### config.mk
export PLATFORM = ihp-sg13g2
export DESIGN_NAME = division_unit_flat
export DESIGN_NICKNAME = d
export VERILOG_FILES = /design/src/rtl/division_unit_if.sv /design/src/rtl/division_unit.sv /design/src/flat_wrapper.sv
export SDC_FILE = /design/constraint.sdc
export NUM_CORES = 1
export LEC_CHECK = 0
export ABC_CLOCK_PERIOD_IN_PS = 5200
export BUFFER_PORTS_ARGS = -buffer_cell sg13g2_buf_4
export CORE_ASPECT_RATIO = 0.5
export CORE_MARGIN = 35
export CORE_UTILIZATION = 45
export CTS_CLUSTER_SIZE = 4
export DETAILED_ROUTE_END_ITERATION = 10
export GPL_TIMING_DRIVEN = 0
export MAX_ROUTING_LAYER = Metal4
export PLACE_DENSITY = 0.63
export SLEW_MARGIN = 25
export SYNTH_ARGS = -nofsm -noshare
export SYNTH_HDL_FRONTEND = slang
export SYNTH_SLANG_ARGS = --single-unit
### constraint.sdc
create_clock -name clk -period 5.2 [get_ports clk]
set_input_delay 1.04 -clock clk [delete_from_list [all_inputs] [get_ports clk]]
set_output_delay 1.04 -clock clk [all_outputs]
set_load 0.1 [all_outputs]
### src/rtl/division_unit_if.sv
// Handshake and operand bundle between the execute stage and the iterative divider.
// The master drives operands/start; the slave (divider) returns status and results.
interface division_unit_if #(
   parameter int WIDTH = 32
);
   logic [WIDTH-1:0] x1;
   logic [WIDTH-1:0] x2;
   logic [WIDTH-1:0] fwd;
   logic             forwardA;
   logic             forwardB;
   logic             is_signed;
   logic             start;
   logic             busy;
   logic             done;
   logic [WIDTH-1:0] quotient;
   logic [WIDTH-1:0] remainder;
   logic             div_by_zero;

   modport master (
      output x1, x2, fwd, forwardA, forwardB, is_signed, start,
      input  busy, done, quotient, remainder, div_by_zero
   );

   modport slave (
      input  x1, x2, fwd, forwardA, forwardB, is_signed, start,
      output busy, done, quotient, remainder, div_by_zero
   );
endinterface

### src/rtl/division_unit.sv
// Radix-2 restoring divider: signed/unsigned quotient and remainder in 32 iterations,
// with a one-cycle path for a zero divisor.
module division_unit #(
   parameter int WIDTH = 32
) (
   input  logic           clk,
   input  logic           reset,
   division_unit_if.slave bus
);
   localparam int CNT_W = $clog2(WIDTH);

   typedef enum logic [1:0] {IDLE, RUN, FINISH} state_t;

   state_t           state_reg, state_next;
   logic [WIDTH-1:0] dividend_sel, divisor_sel;
   logic [WIDTH-1:0] abs_dividend, abs_divisor;
   logic             divisor_zero;
   logic [WIDTH-1:0] quo_reg, rem_reg, divisor_reg;
   logic [CNT_W-1:0] count_reg;
   logic             neg_q_reg, neg_r_reg, dbz_reg;
   logic [WIDTH:0]   shifted;
   logic             trial_ok;
   logic [WIDTH-1:0] trial_diff;
   logic [WIDTH-1:0] quotient_reg, remainder_reg;
   logic             div_by_zero_reg, done_reg;

   // forwardA wins when both forward flags are raised
   always_comb begin
      dividend_sel = bus.forwardA ? bus.fwd : bus.x1;
      divisor_sel  = (!bus.forwardA && bus.forwardB) ? bus.fwd : bus.x2;
      divisor_zero = (divisor_sel == '0);
      abs_dividend = (bus.is_signed && dividend_sel[WIDTH-1]) ? -dividend_sel : dividend_sel;
      abs_divisor  = (bus.is_signed && divisor_sel[WIDTH-1])  ? -divisor_sel  : divisor_sel;
   end

   // The shifted remainder can exceed 32 bits, so the trial compare is done at 33 bits;
   // whenever it succeeds the true difference fits in 32 bits.
   always_comb begin
      shifted    = {rem_reg, quo_reg[WIDTH-1]};
      trial_ok   = (shifted >= {1'b0, divisor_reg});
      trial_diff = shifted[WIDTH-1:0] - divisor_reg;
   end

   always_ff @(posedge clk or posedge reset) begin
      if (reset) begin
         state_reg <= IDLE;
      end else begin
         state_reg <= state_next;
      end
   end

   always_comb begin
      state_next = state_reg;
      case (state_reg)
         IDLE:    if (bus.start) state_next = divisor_zero ? FINISH : RUN;
         RUN:     if (count_reg == CNT_W'(WIDTH - 1)) state_next = FINISH;
         FINISH:  state_next = IDLE;
         default: state_next = IDLE;
      endcase
   end

   always_ff @(posedge clk or posedge reset) begin
      if (reset) begin
         quo_reg         <= '0;
         rem_reg         <= '0;
         divisor_reg     <= '0;
         count_reg       <= '0;
         neg_q_reg       <= 1'b0;
         neg_r_reg       <= 1'b0;
         dbz_reg         <= 1'b0;
         quotient_reg    <= '0;
         remainder_reg   <= '0;
         div_by_zero_reg <= 1'b0;
         done_reg        <= 1'b0;
      end else begin
         done_reg <= 1'b0;
         case (state_reg)
            IDLE: begin
               if (bus.start) begin
                  neg_q_reg   <= bus.is_signed & (dividend_sel[WIDTH-1] ^ divisor_sel[WIDTH-1]);
                  neg_r_reg   <= bus.is_signed & dividend_sel[WIDTH-1];
                  dbz_reg     <= divisor_zero;
                  divisor_reg <= abs_divisor;
                  rem_reg     <= '0;
                  count_reg   <= '0;
                  // a zero divisor skips RUN, so keep the raw dividend for the remainder
                  quo_reg     <= divisor_zero ? dividend_sel : abs_dividend;
               end
            end
            RUN: begin
               count_reg <= count_reg + 1'b1;
               quo_reg   <= {quo_reg[WIDTH-2:0], trial_ok};
               rem_reg   <= trial_ok ? trial_diff : shifted[WIDTH-1:0];
            end
            FINISH: begin
               done_reg        <= 1'b1;
               div_by_zero_reg <= dbz_reg;
               if (dbz_reg) begin
                  quotient_reg  <= '1;
                  remainder_reg <= quo_reg;
               end else begin
                  quotient_reg  <= neg_q_reg ? -quo_reg : quo_reg;
                  remainder_reg <= neg_r_reg ? -rem_reg : rem_reg;
               end
            end
            default: ;
         endcase
      end
   end

   always_comb begin
      bus.busy        = (state_reg != IDLE);
      bus.done        = done_reg;
      bus.quotient    = quotient_reg;
      bus.remainder   = remainder_reg;
      bus.div_by_zero = div_by_zero_reg;
   end
endmodule

### src/flat_wrapper.sv
// flat-port wrapper written by rule: the top's interface ports become plain ports
module division_unit_flat 
#(
   parameter int WIDTH = 32
)
  (clk, reset, bus_x1, bus_x2, bus_fwd, bus_forwardA, bus_forwardB, bus_is_signed, bus_start, bus_busy, bus_done, bus_quotient, bus_remainder, bus_div_by_zero);
  division_unit_if #(.WIDTH(WIDTH)) bus_i ();
  input  logic clk;
  input  logic reset;
  input wire logic [$bits(bus_i.x1)-1:0] bus_x1;
  input wire logic [$bits(bus_i.x2)-1:0] bus_x2;
  input wire logic [$bits(bus_i.fwd)-1:0] bus_fwd;
  input wire logic [$bits(bus_i.forwardA)-1:0] bus_forwardA;
  input wire logic [$bits(bus_i.forwardB)-1:0] bus_forwardB;
  input wire logic [$bits(bus_i.is_signed)-1:0] bus_is_signed;
  input wire logic [$bits(bus_i.start)-1:0] bus_start;
  output wire logic [$bits(bus_i.busy)-1:0] bus_busy;
  output wire logic [$bits(bus_i.done)-1:0] bus_done;
  output wire logic [$bits(bus_i.quotient)-1:0] bus_quotient;
  output wire logic [$bits(bus_i.remainder)-1:0] bus_remainder;
  output wire logic [$bits(bus_i.div_by_zero)-1:0] bus_div_by_zero;
  assign bus_i.x1 = bus_x1;
  assign bus_i.x2 = bus_x2;
  assign bus_i.fwd = bus_fwd;
  assign bus_i.forwardA = bus_forwardA;
  assign bus_i.forwardB = bus_forwardB;
  assign bus_i.is_signed = bus_is_signed;
  assign bus_i.start = bus_start;
  assign bus_busy = bus_i.busy;
  assign bus_done = bus_i.done;
  assign bus_quotient = bus_i.quotient;
  assign bus_remainder = bus_i.remainder;
  assign bus_div_by_zero = bus_i.div_by_zero;
  division_unit #(.WIDTH(WIDTH)) u_core (.clk(clk), .reset(reset), .bus(bus_i));
endmodule
==> results.json, run 1 <==
{
  "cts-root-buf": "sg13g2_buf_16",
  "totalPowerFinal_mw": 8.14,
  "path_class": "input pin to flop",
  "setup.worst_path.start_class": "input pin",
  "last_weighted_congestion_value_of_the_routability_driven_placer": 0.597,
  "design.die.area_sq_um": 91500,
  "flop_and_latch_count_out_of_synthesis": 172,
  "holdCritPathClass": "flop to flop",
  "taps": 0,
  "worst_slew_pin_slew_ns": 0.355,
  "netlist-cell-type-count": 32,
  "pre_cts_slack_ns": 0.983,
  "cts.reportedPaths.clkPinSlew_ns": 0.02,
  "place.detailed.instances": 2020,
  "leakagePower_nw": 1580,
  "final_design_area_no_fill_sq_um": 29200,
  "numPortBuffers": 163,
  "pins_over_their_fanout_limit": 1,
  "cts_buffers": 49,
  "final-max-slew-violation-count": 0,
  "setup_repair_after_global_routing_missed_its_margin": "false",
  "tritoncts_clock_tree": "built",
  "max_freq_ghz": 0.253,
  "clk_latency_ns": 0.30,
  "dr.pass1.iters": 4,
  "num_antenna_cells": 0,
  "outcome": "finished with violations",
  "timing.max_slew.rel_slack_pct": 85.8,
  "setup_viol": 0,
  "hold_path_depth": 2,
  "worst_hold_slack_ns": 0.280,
  "final_period_minus_worst_setup_slack_ns": 3.96,
  "finalHoldViolations": 0,
  "setup_tns_after_final_layout_ns": 0,
  "synth.net_count": 1835,
  "cell_type_with_the_largest_total_area_after_synthesis": "sg13g2_dfrbpq_1",
  "detail_route.wl_per_cell_microns": 34.3,
  "share_of_the_synthesized_area_in_the_top_cell_type_pct": 35.6,
  "synth.yosys.seq_area_share_pct": 35.6,
  "netlist_instances": 1733,
  "fin_crit_share_pct": 76.1,
  "floorplan.rows": 42,
  "cts-htree-levels": 5,
  "fin_nets": 2173,
  "post_cts_resized": 0,
  "via_count_of_the_first_global_routing_pass": 13496,
  "ir_drop_mv": 8.55,
  "io_pins": 169,
  "detail-route-antenna-nets": 0,
  "yosys-top-cells-area": "sg13g2_dfrbpq_1, sg13g2_o21ai_1, sg13g2_xnor2_1",
  "post_synth.cell_area_avg_sq_um": 13.7,
  "regToRegSetupSlack_ns": 2.35,
  "worst_r2r_path_depth": 19,
  "critPathRequiredTime_ns": 5.33,
  "fp.dieH_microns": 232,
  "max_cap_violations": 0,
  "dpl_cell_area_sq_um": 26900,
  "violations": "fanout limit",
  "grt_pass1_wl_microns": 102000,
  "routed_wirelength_microns": 71400,
  "maximum_number_of_pins_on_one_net_before_global_route_repair": 17,
  "finalNonFillerCells": 2081,
  "post_route_cells_drive_above_1_share_pct": 12.7,
  "overflow": 0,
  "cts-hold-fix-buffers": 0,
  "final.setup_skew_ns": 0.0121,
  "core_area_sq_um": 51400,
  "route.detailed.drc": 0,
  "drt-vias-per-instance": 6.24,
  "postLayoutCoreUtil_pct": 56.8,
  "kind_of_end_point_of_the_critical_path": "flop",
  "power.density_nw_per_um2": 279,
  "ctsLongestPathBuffers": 3,
  "flow.area_growth_from_synthesis_pct": 23.5,
  "critPathArrivalTime_ns": 4.09,
  "syn_area_sq_um": 23700,
  "initial_core_util_pct": 46.0,
  "synth_warnings": 1,
  "via_count": 12977,
  "cts_post_setup_buffers_inserted": 0,
  "grt.total_usage_pct": 13.6,
  "detail_route.iter0.violations": 612,
  "grt_antenna_before_repair": 0,
  "worst_slack_ns": 1.24,
  "timing.critical_path.fanout_max": 8,
  "dpl.hpwl_microns": 60000,
  "die-width_microns": 394,
  "clock_sink_count": 172
}
## metal layers
metal   vias up  global-route usage [%]  routed length [microns]
Metal2     6035                    21.7                    34600
Metal5        -                       -                        0
Metal3      327                    18.0                    34800
Metal1     6615                       -                        -
Metal4        0                       0                     2060
## synth_stat cells (all sizes together)
cell,number
a21o,17
a21oi,88
buf,219
and2,21
inv,108
o21ai,188
or3,11
xnor2,105
nand2b,38
a22oi,39
nand3,56
nand4,29
and4,3
xor2,76
dfrbpq,172
a221oi,35
nand2,197
nor2,96
nand3b,16
or4,11
nor2b,27
nor4,21
and3,5
or2,22
nor3,73
mux2,60
## power breakdown
part	internal (mW)	total, mW	switching (mW)
combinational	1.44	3.69	2.24
sequential	2.44	2.53	0.0902
clock	1.37	1.92	0.551
## worst max-delay path, cell delays in order
cell and delay (ns):
sg13g2_buf_8 0.06, sg13g2_nand2b_2 0.10, sg13g2_buf_8 0.08, sg13g2_buf_1 0.24, sg13g2_buf_2 0.17, sg13g2_buf_1 0.23, sg13g2_mux2_1 0.26, sg13g2_nor4_1 0.31
sg13g2_nand3_1 0.21, sg13g2_buf_4 0.14, sg13g2_or4_1 0.23, sg13g2_nand2b_1 0.10, sg13g2_buf_4 0.10, sg13g2_and2_1 0.10, sg13g2_buf_4 0.11, sg13g2_buf_8 0.08
sg13g2_buf_1 0.17, sg13g2_o21ai_1 0.08, sg13g2_xor2_1 0.09, sg13g2_a221oi_1 0.18
## layout make-up
type | count | area (sq um)
Buffer | 219 | 1790
Clock buffer | 49 | 2220
Clock inverter | 12 | 65.3
Fill cell | 2913 | 22200
Inverter | 108 | 588
Multi-Input combinational cell | 1234 | 12900
Sequential cell | 172 | 8430
Timing Repair Buffer | 287 | 3270
## placed cells by master, fill, tap and decap left out, types with 11 or more instances in the layout
master | Yosys | layout
sg13g2_nand2b_1 | 37 | 37
sg13g2_or2_1 | 22 | 22
sg13g2_nand3_1 | 56 | 56
sg13g2_nand4_1 | 29 | 29
sg13g2_or4_1 | 11 | 11
sg13g2_a221oi_1 | 35 | 35
sg13g2_o21ai_1 | 188 | 188
sg13g2_buf_1 | 173 | 297
sg13g2_buf_4 | 8 | 171
sg13g2_nand3b_1 | 16 | 16
sg13g2_buf_2 | 33 | 33
sg13g2_inv_1 | 108 | 120
sg13g2_buf_16 | 0 | 49
sg13g2_a21oi_1 | 88 | 88
sg13g2_nor2_1 | 96 | 96
sg13g2_dfrbpq_1 | 172 | 172
sg13g2_or3_1 | 11 | 11
sg13g2_and2_1 | 21 | 21
sg13g2_a21o_1 | 17 | 17
sg13g2_nor4_1 | 16 | 16
sg13g2_nor3_1 | 73 | 73
sg13g2_a22oi_1 | 39 | 39
sg13g2_nor2b_1 | 26 | 26
sg13g2_xor2_1 | 76 | 76
sg13g2_mux2_1 | 60 | 60
sg13g2_xnor2_1 | 105 | 105
sg13g2_nand2_1 | 197 | 197
## logic make-up after synthesis
family,Yosys count,share of synthesized area [%]
and+or+nand+nor,626,23.2
AOI/OAI and AO/OA,367,15.4
buffers and inverters,327,10.0
xor gates and xnor gates,181,11.1
DFF,172,35.6
muxes,60,4.60
## final timing paths
path / endpoint / start
worst max register to register: u_core.rem_reg[21]$_DFFE_PP0P_ / u_core.rem_reg[10]$_DFFE_PP0P_
worst min-delay path: u_core.bus.remainder[5]$_DFFE_PP0P_ / u_core.bus.remainder[5]$_DFFE_PP0P_
max in group asynchronous: u_core.bus.remainder[4]$_DFFE_PP0P_ / reset
worst min register to register: u_core.bus.remainder[5]$_DFFE_PP0P_ / u_core.bus.remainder[5]$_DFFE_PP0P_
worst max-delay path: u_core.quo_reg[15]$_DFFE_PP0P_ / bus_forwardA
min in group asynchronous: u_core.quo_reg[20]$_DFFE_PP0P_ / reset
No activity file was read; power rests on OpenSTA's default activity.
==> inputs of run 2 (changes only) <==
--- a/config.mk
+++ b/config.mk
@@ -5,7 +5,7 @@
 export SDC_FILE = /design/constraint.sdc
 export NUM_CORES = 1
 export LEC_CHECK = 0
-export ABC_CLOCK_PERIOD_IN_PS = 5200
+export ABC_CLOCK_PERIOD_IN_PS = 3400
 export BUFFER_PORTS_ARGS = -buffer_cell sg13g2_buf_4
 export CORE_ASPECT_RATIO = 0.5
 export CORE_MARGIN = 35
@@ -14,7 +14,7 @@
 export DETAILED_ROUTE_END_ITERATION = 10
 export GPL_TIMING_DRIVEN = 0
 export MAX_ROUTING_LAYER = Metal4
-export PLACE_DENSITY = 0.63
+export PLACE_DENSITY = 0.66
 export SLEW_MARGIN = 25
 export SYNTH_ARGS = -nofsm -noshare
 export SYNTH_HDL_FRONTEND = slang
==> constraint.sdc (replaced) <==
create_clock -name clk -period 3.4 [get_ports clk]
set_input_delay 0.68 -clock clk [delete_from_list [all_inputs] [get_ports clk]]
set_output_delay 0.68 -clock clk [all_outputs]
set_load 0.1 [all_outputs]
==> results.json, run 2 (synthesis gave the netlist of run 1 again) <==
{
  "fin_nets": 2175,
  "via_count": 13242,
  "worst_slew_pin_slew_ns": 0.337,
  "ir_drop_mv": 6.73,
  "last_weighted_congestion_value_of_the_routability_driven_placer": 0.603,
  "critPathArrivalTime_ns": 3.45,
  "fp.dieH_microns": 232,
  "setup_repair_after_global_routing_missed_its_margin": "false",
  "detail-route-antenna-nets": 0,
  "initial_core_util_pct": 46.0,
  "detail_route.iter0.violations": 771,
  "numPortBuffers": 163,
  "grt.total_usage_pct": 13.6,
  "pins_over_their_fanout_limit": 1,
  "holdCritPathClass": "flop to flop",
  "finalNonFillerCells": 2083,
  "setup_viol": 0,
  "max_freq_ghz": 0.303,
  "multiInputGateArea_sq_um": 12900,
  "design.die.area_sq_um": 91500,
  "fin_crit_share_pct": 97.1,
  "post_route_cells_drive_above_1_share_pct": 13.0,
  "kind_of_end_point_of_the_critical_path": "flop",
  "clock_sink_count": 172,
  "drt-vias-per-instance": 6.36,
  "clk_latency_ns": 0.30,
  "detail_route.wl_per_cell_microns": 34.4,
  "violations": "fanout limit",
  "core_area_sq_um": 51400,
  "critPathRequiredTime_ns": 3.55,
  "place.detailed.instances": 2020,
  "overflow": 0,
  "ctsLongestPathBuffers": 3,
  "grt_pass1_wl_microns": 102000,
  "power.sequential.fraction_pct": 31.2,
  "grt_antenna_before_repair": 0,
  "cts-root-buf": "sg13g2_buf_16",
  "tritoncts_clock_tree": "built",
  "ff_latch_area_sq_um": 8430,
  "routed_wirelength_microns": 71700,
  "cts-htree-levels": 5,
  "taps": 0,
  "maximum_number_of_pins_on_one_net_before_global_route_repair": 17,
  "netSwitchingFraction_pct": 35.3,
  "comb_power_share_pct": 45.3,
  "timing.critical_path.fanout_max": 8,
  "path_class": "input pin to flop",
  "dr.pass1.iters": 5,
  "route.detailed.drc": 0,
  "final.fill_count": 2909,
  "cellInternalPower_mw": 8.04,
  "setup_tns_after_final_layout_ns": 0,
  "cts_buffers": 49,
  "dpl.hpwl_microns": 59400,
  "flow.area_growth_from_synthesis_pct": 23.7,
  "timing.max_slew.rel_slack_pct": 86.6,
  "power.clock.fraction_pct": 23.6,
  "final-max-slew-violation-count": 0,
  "finalHoldViolations": 0,
  "max_cap_violations": 0,
  "final_period_minus_worst_setup_slack_ns": 3.30,
  "power.density_nw_per_um2": 424,
  "die-width_microns": 394,
  "io_pins": 169,
  "most-common-layout-cells": "sg13g2_buf_1, sg13g2_nand2_1, sg13g2_o21ai_1",
  "num_antenna_cells": 0,
  "setup.worst_path.start_class": "input pin",
  "cts.reportedPaths.clkPinSlew_ns": 0.02,
  "via_count_of_the_first_global_routing_pass": 13446,
  "final.setup_skew_ns": 0.0114,
  "leakagePower_nw": 1570,
  "postLayoutCoreUtil_pct": 56.9,
  "total_switching_power_mw": 4.38,
  "outcome": "finished with violations",
  "most_common_library_cell_in_the_layout_ignoring_fill_and_taps": "sg13g2_buf_1",
  "floorplan.rows": 42
}
run 2: cell count changes in the layout (fill, tap and decap cells not counted), sizes merged:
cell / before / now
buf: 555 / 557
run 2: worst paths after layout:
check | from | slack (ns) | end | cells after the start
worst max-delay path | bus_forwardA | 0.10 | u_core.quo_reg[15]$_DFFE_PP0P_ | 20
worst min-delay path | u_core.bus.remainder[4]$_DFFE_PP0P_ | 0.28 | u_core.bus.remainder[4]$_DFFE_PP0P_ | 2
worst max register to register | u_core.rem_reg[9]$_DFFE_PP0P_ | 0.53 | u_core.rem_reg[26]$_DFFE_PP0P_ | 19
worst min register to register | u_core.bus.remainder[4]$_DFFE_PP0P_ | 0.28 | u_core.bus.remainder[4]$_DFFE_PP0P_ | 2
max in group asynchronous | reset | 1.82 | u_core.divisor_reg[31]$_DFFE_PP0P_ | 6
min in group asynchronous | reset | 0.99 | u_core.bus.quotient[23]$_DFFE_PP0P_ | 4
run 2: what timing repair did:
action	CTS	global route
gates cloned	0	0
hold buffers	0	0
resized for setup	3	4
pin swaps	2	2
endpoints found under the setup margin	32	24
setup buffers	1	1
run 2: layer usage:
metal | track usage, % | wire, microns | up-vias
Metal4 | 0 | 2350 | 0
Metal2 | 22.5 | 35800 | 6233
Metal3 | 17.3 | 33500 | 381
Metal1 | - | - | 6628
Metal5 | - | 0 | -
run 2: power groups by stage:
stage                     Sequential, mW  Combinational, mW  Clock (mW)
after floorplan                     3.99               3.89           0
after global placement              3.89               5.23           0
after detailed placement            3.88               5.46           0
after CTS                           3.87               5.50        2.93
after global routing                3.90               6.06        3.01
final                               3.87               5.62        2.93
run 2: cell type report:
cell class,instances,share of cell area [%]
buffer,219,6.11
inverter,108,2.02
clock inverter,12,0.223
sequential,172,28.8
timing repair buffer,289,11.3
multi-input combinational,1234,44.0
clock buffer,49,7.60
run 2: worst max-delay path: stages:
cell	delay (ns)
sg13g2_buf_8	0.06
sg13g2_nand2b_2	0.10
sg13g2_buf_8	0.08
sg13g2_buf_4	0.13
sg13g2_mux2_1	0.24
sg13g2_or4_1	0.20
sg13g2_buf_2	0.10
sg13g2_nor4_2	0.25
sg13g2_nand3_1	0.26
sg13g2_buf_4	0.15
sg13g2_or4_1	0.25
sg13g2_nand2b_1	0.11
sg13g2_buf_4	0.10
sg13g2_and2_1	0.08
sg13g2_buf_4	0.10
sg13g2_buf_8	0.09
sg13g2_buf_2	0.13
sg13g2_o21ai_1	0.07
sg13g2_xor2_1	0.12
sg13g2_a221oi_1	0.15
run 2: through the flow:
step           setup slack, ns  instance area (sq um)  hold WS [ns]  total power [mW]
2_1_floorplan            0.648                  23700         0.263              7.89
3_3_place_gp            0.0589                  26000         0.275              9.12
3_5_place_dp            -0.582                  26900         0.278              9.34
4_1_cts                 0.0156                  29200         0.284              12.3
5_1_grt                 0.0191                  29300         0.298              13.0
6_report                 0.100                  29300         0.282              12.4
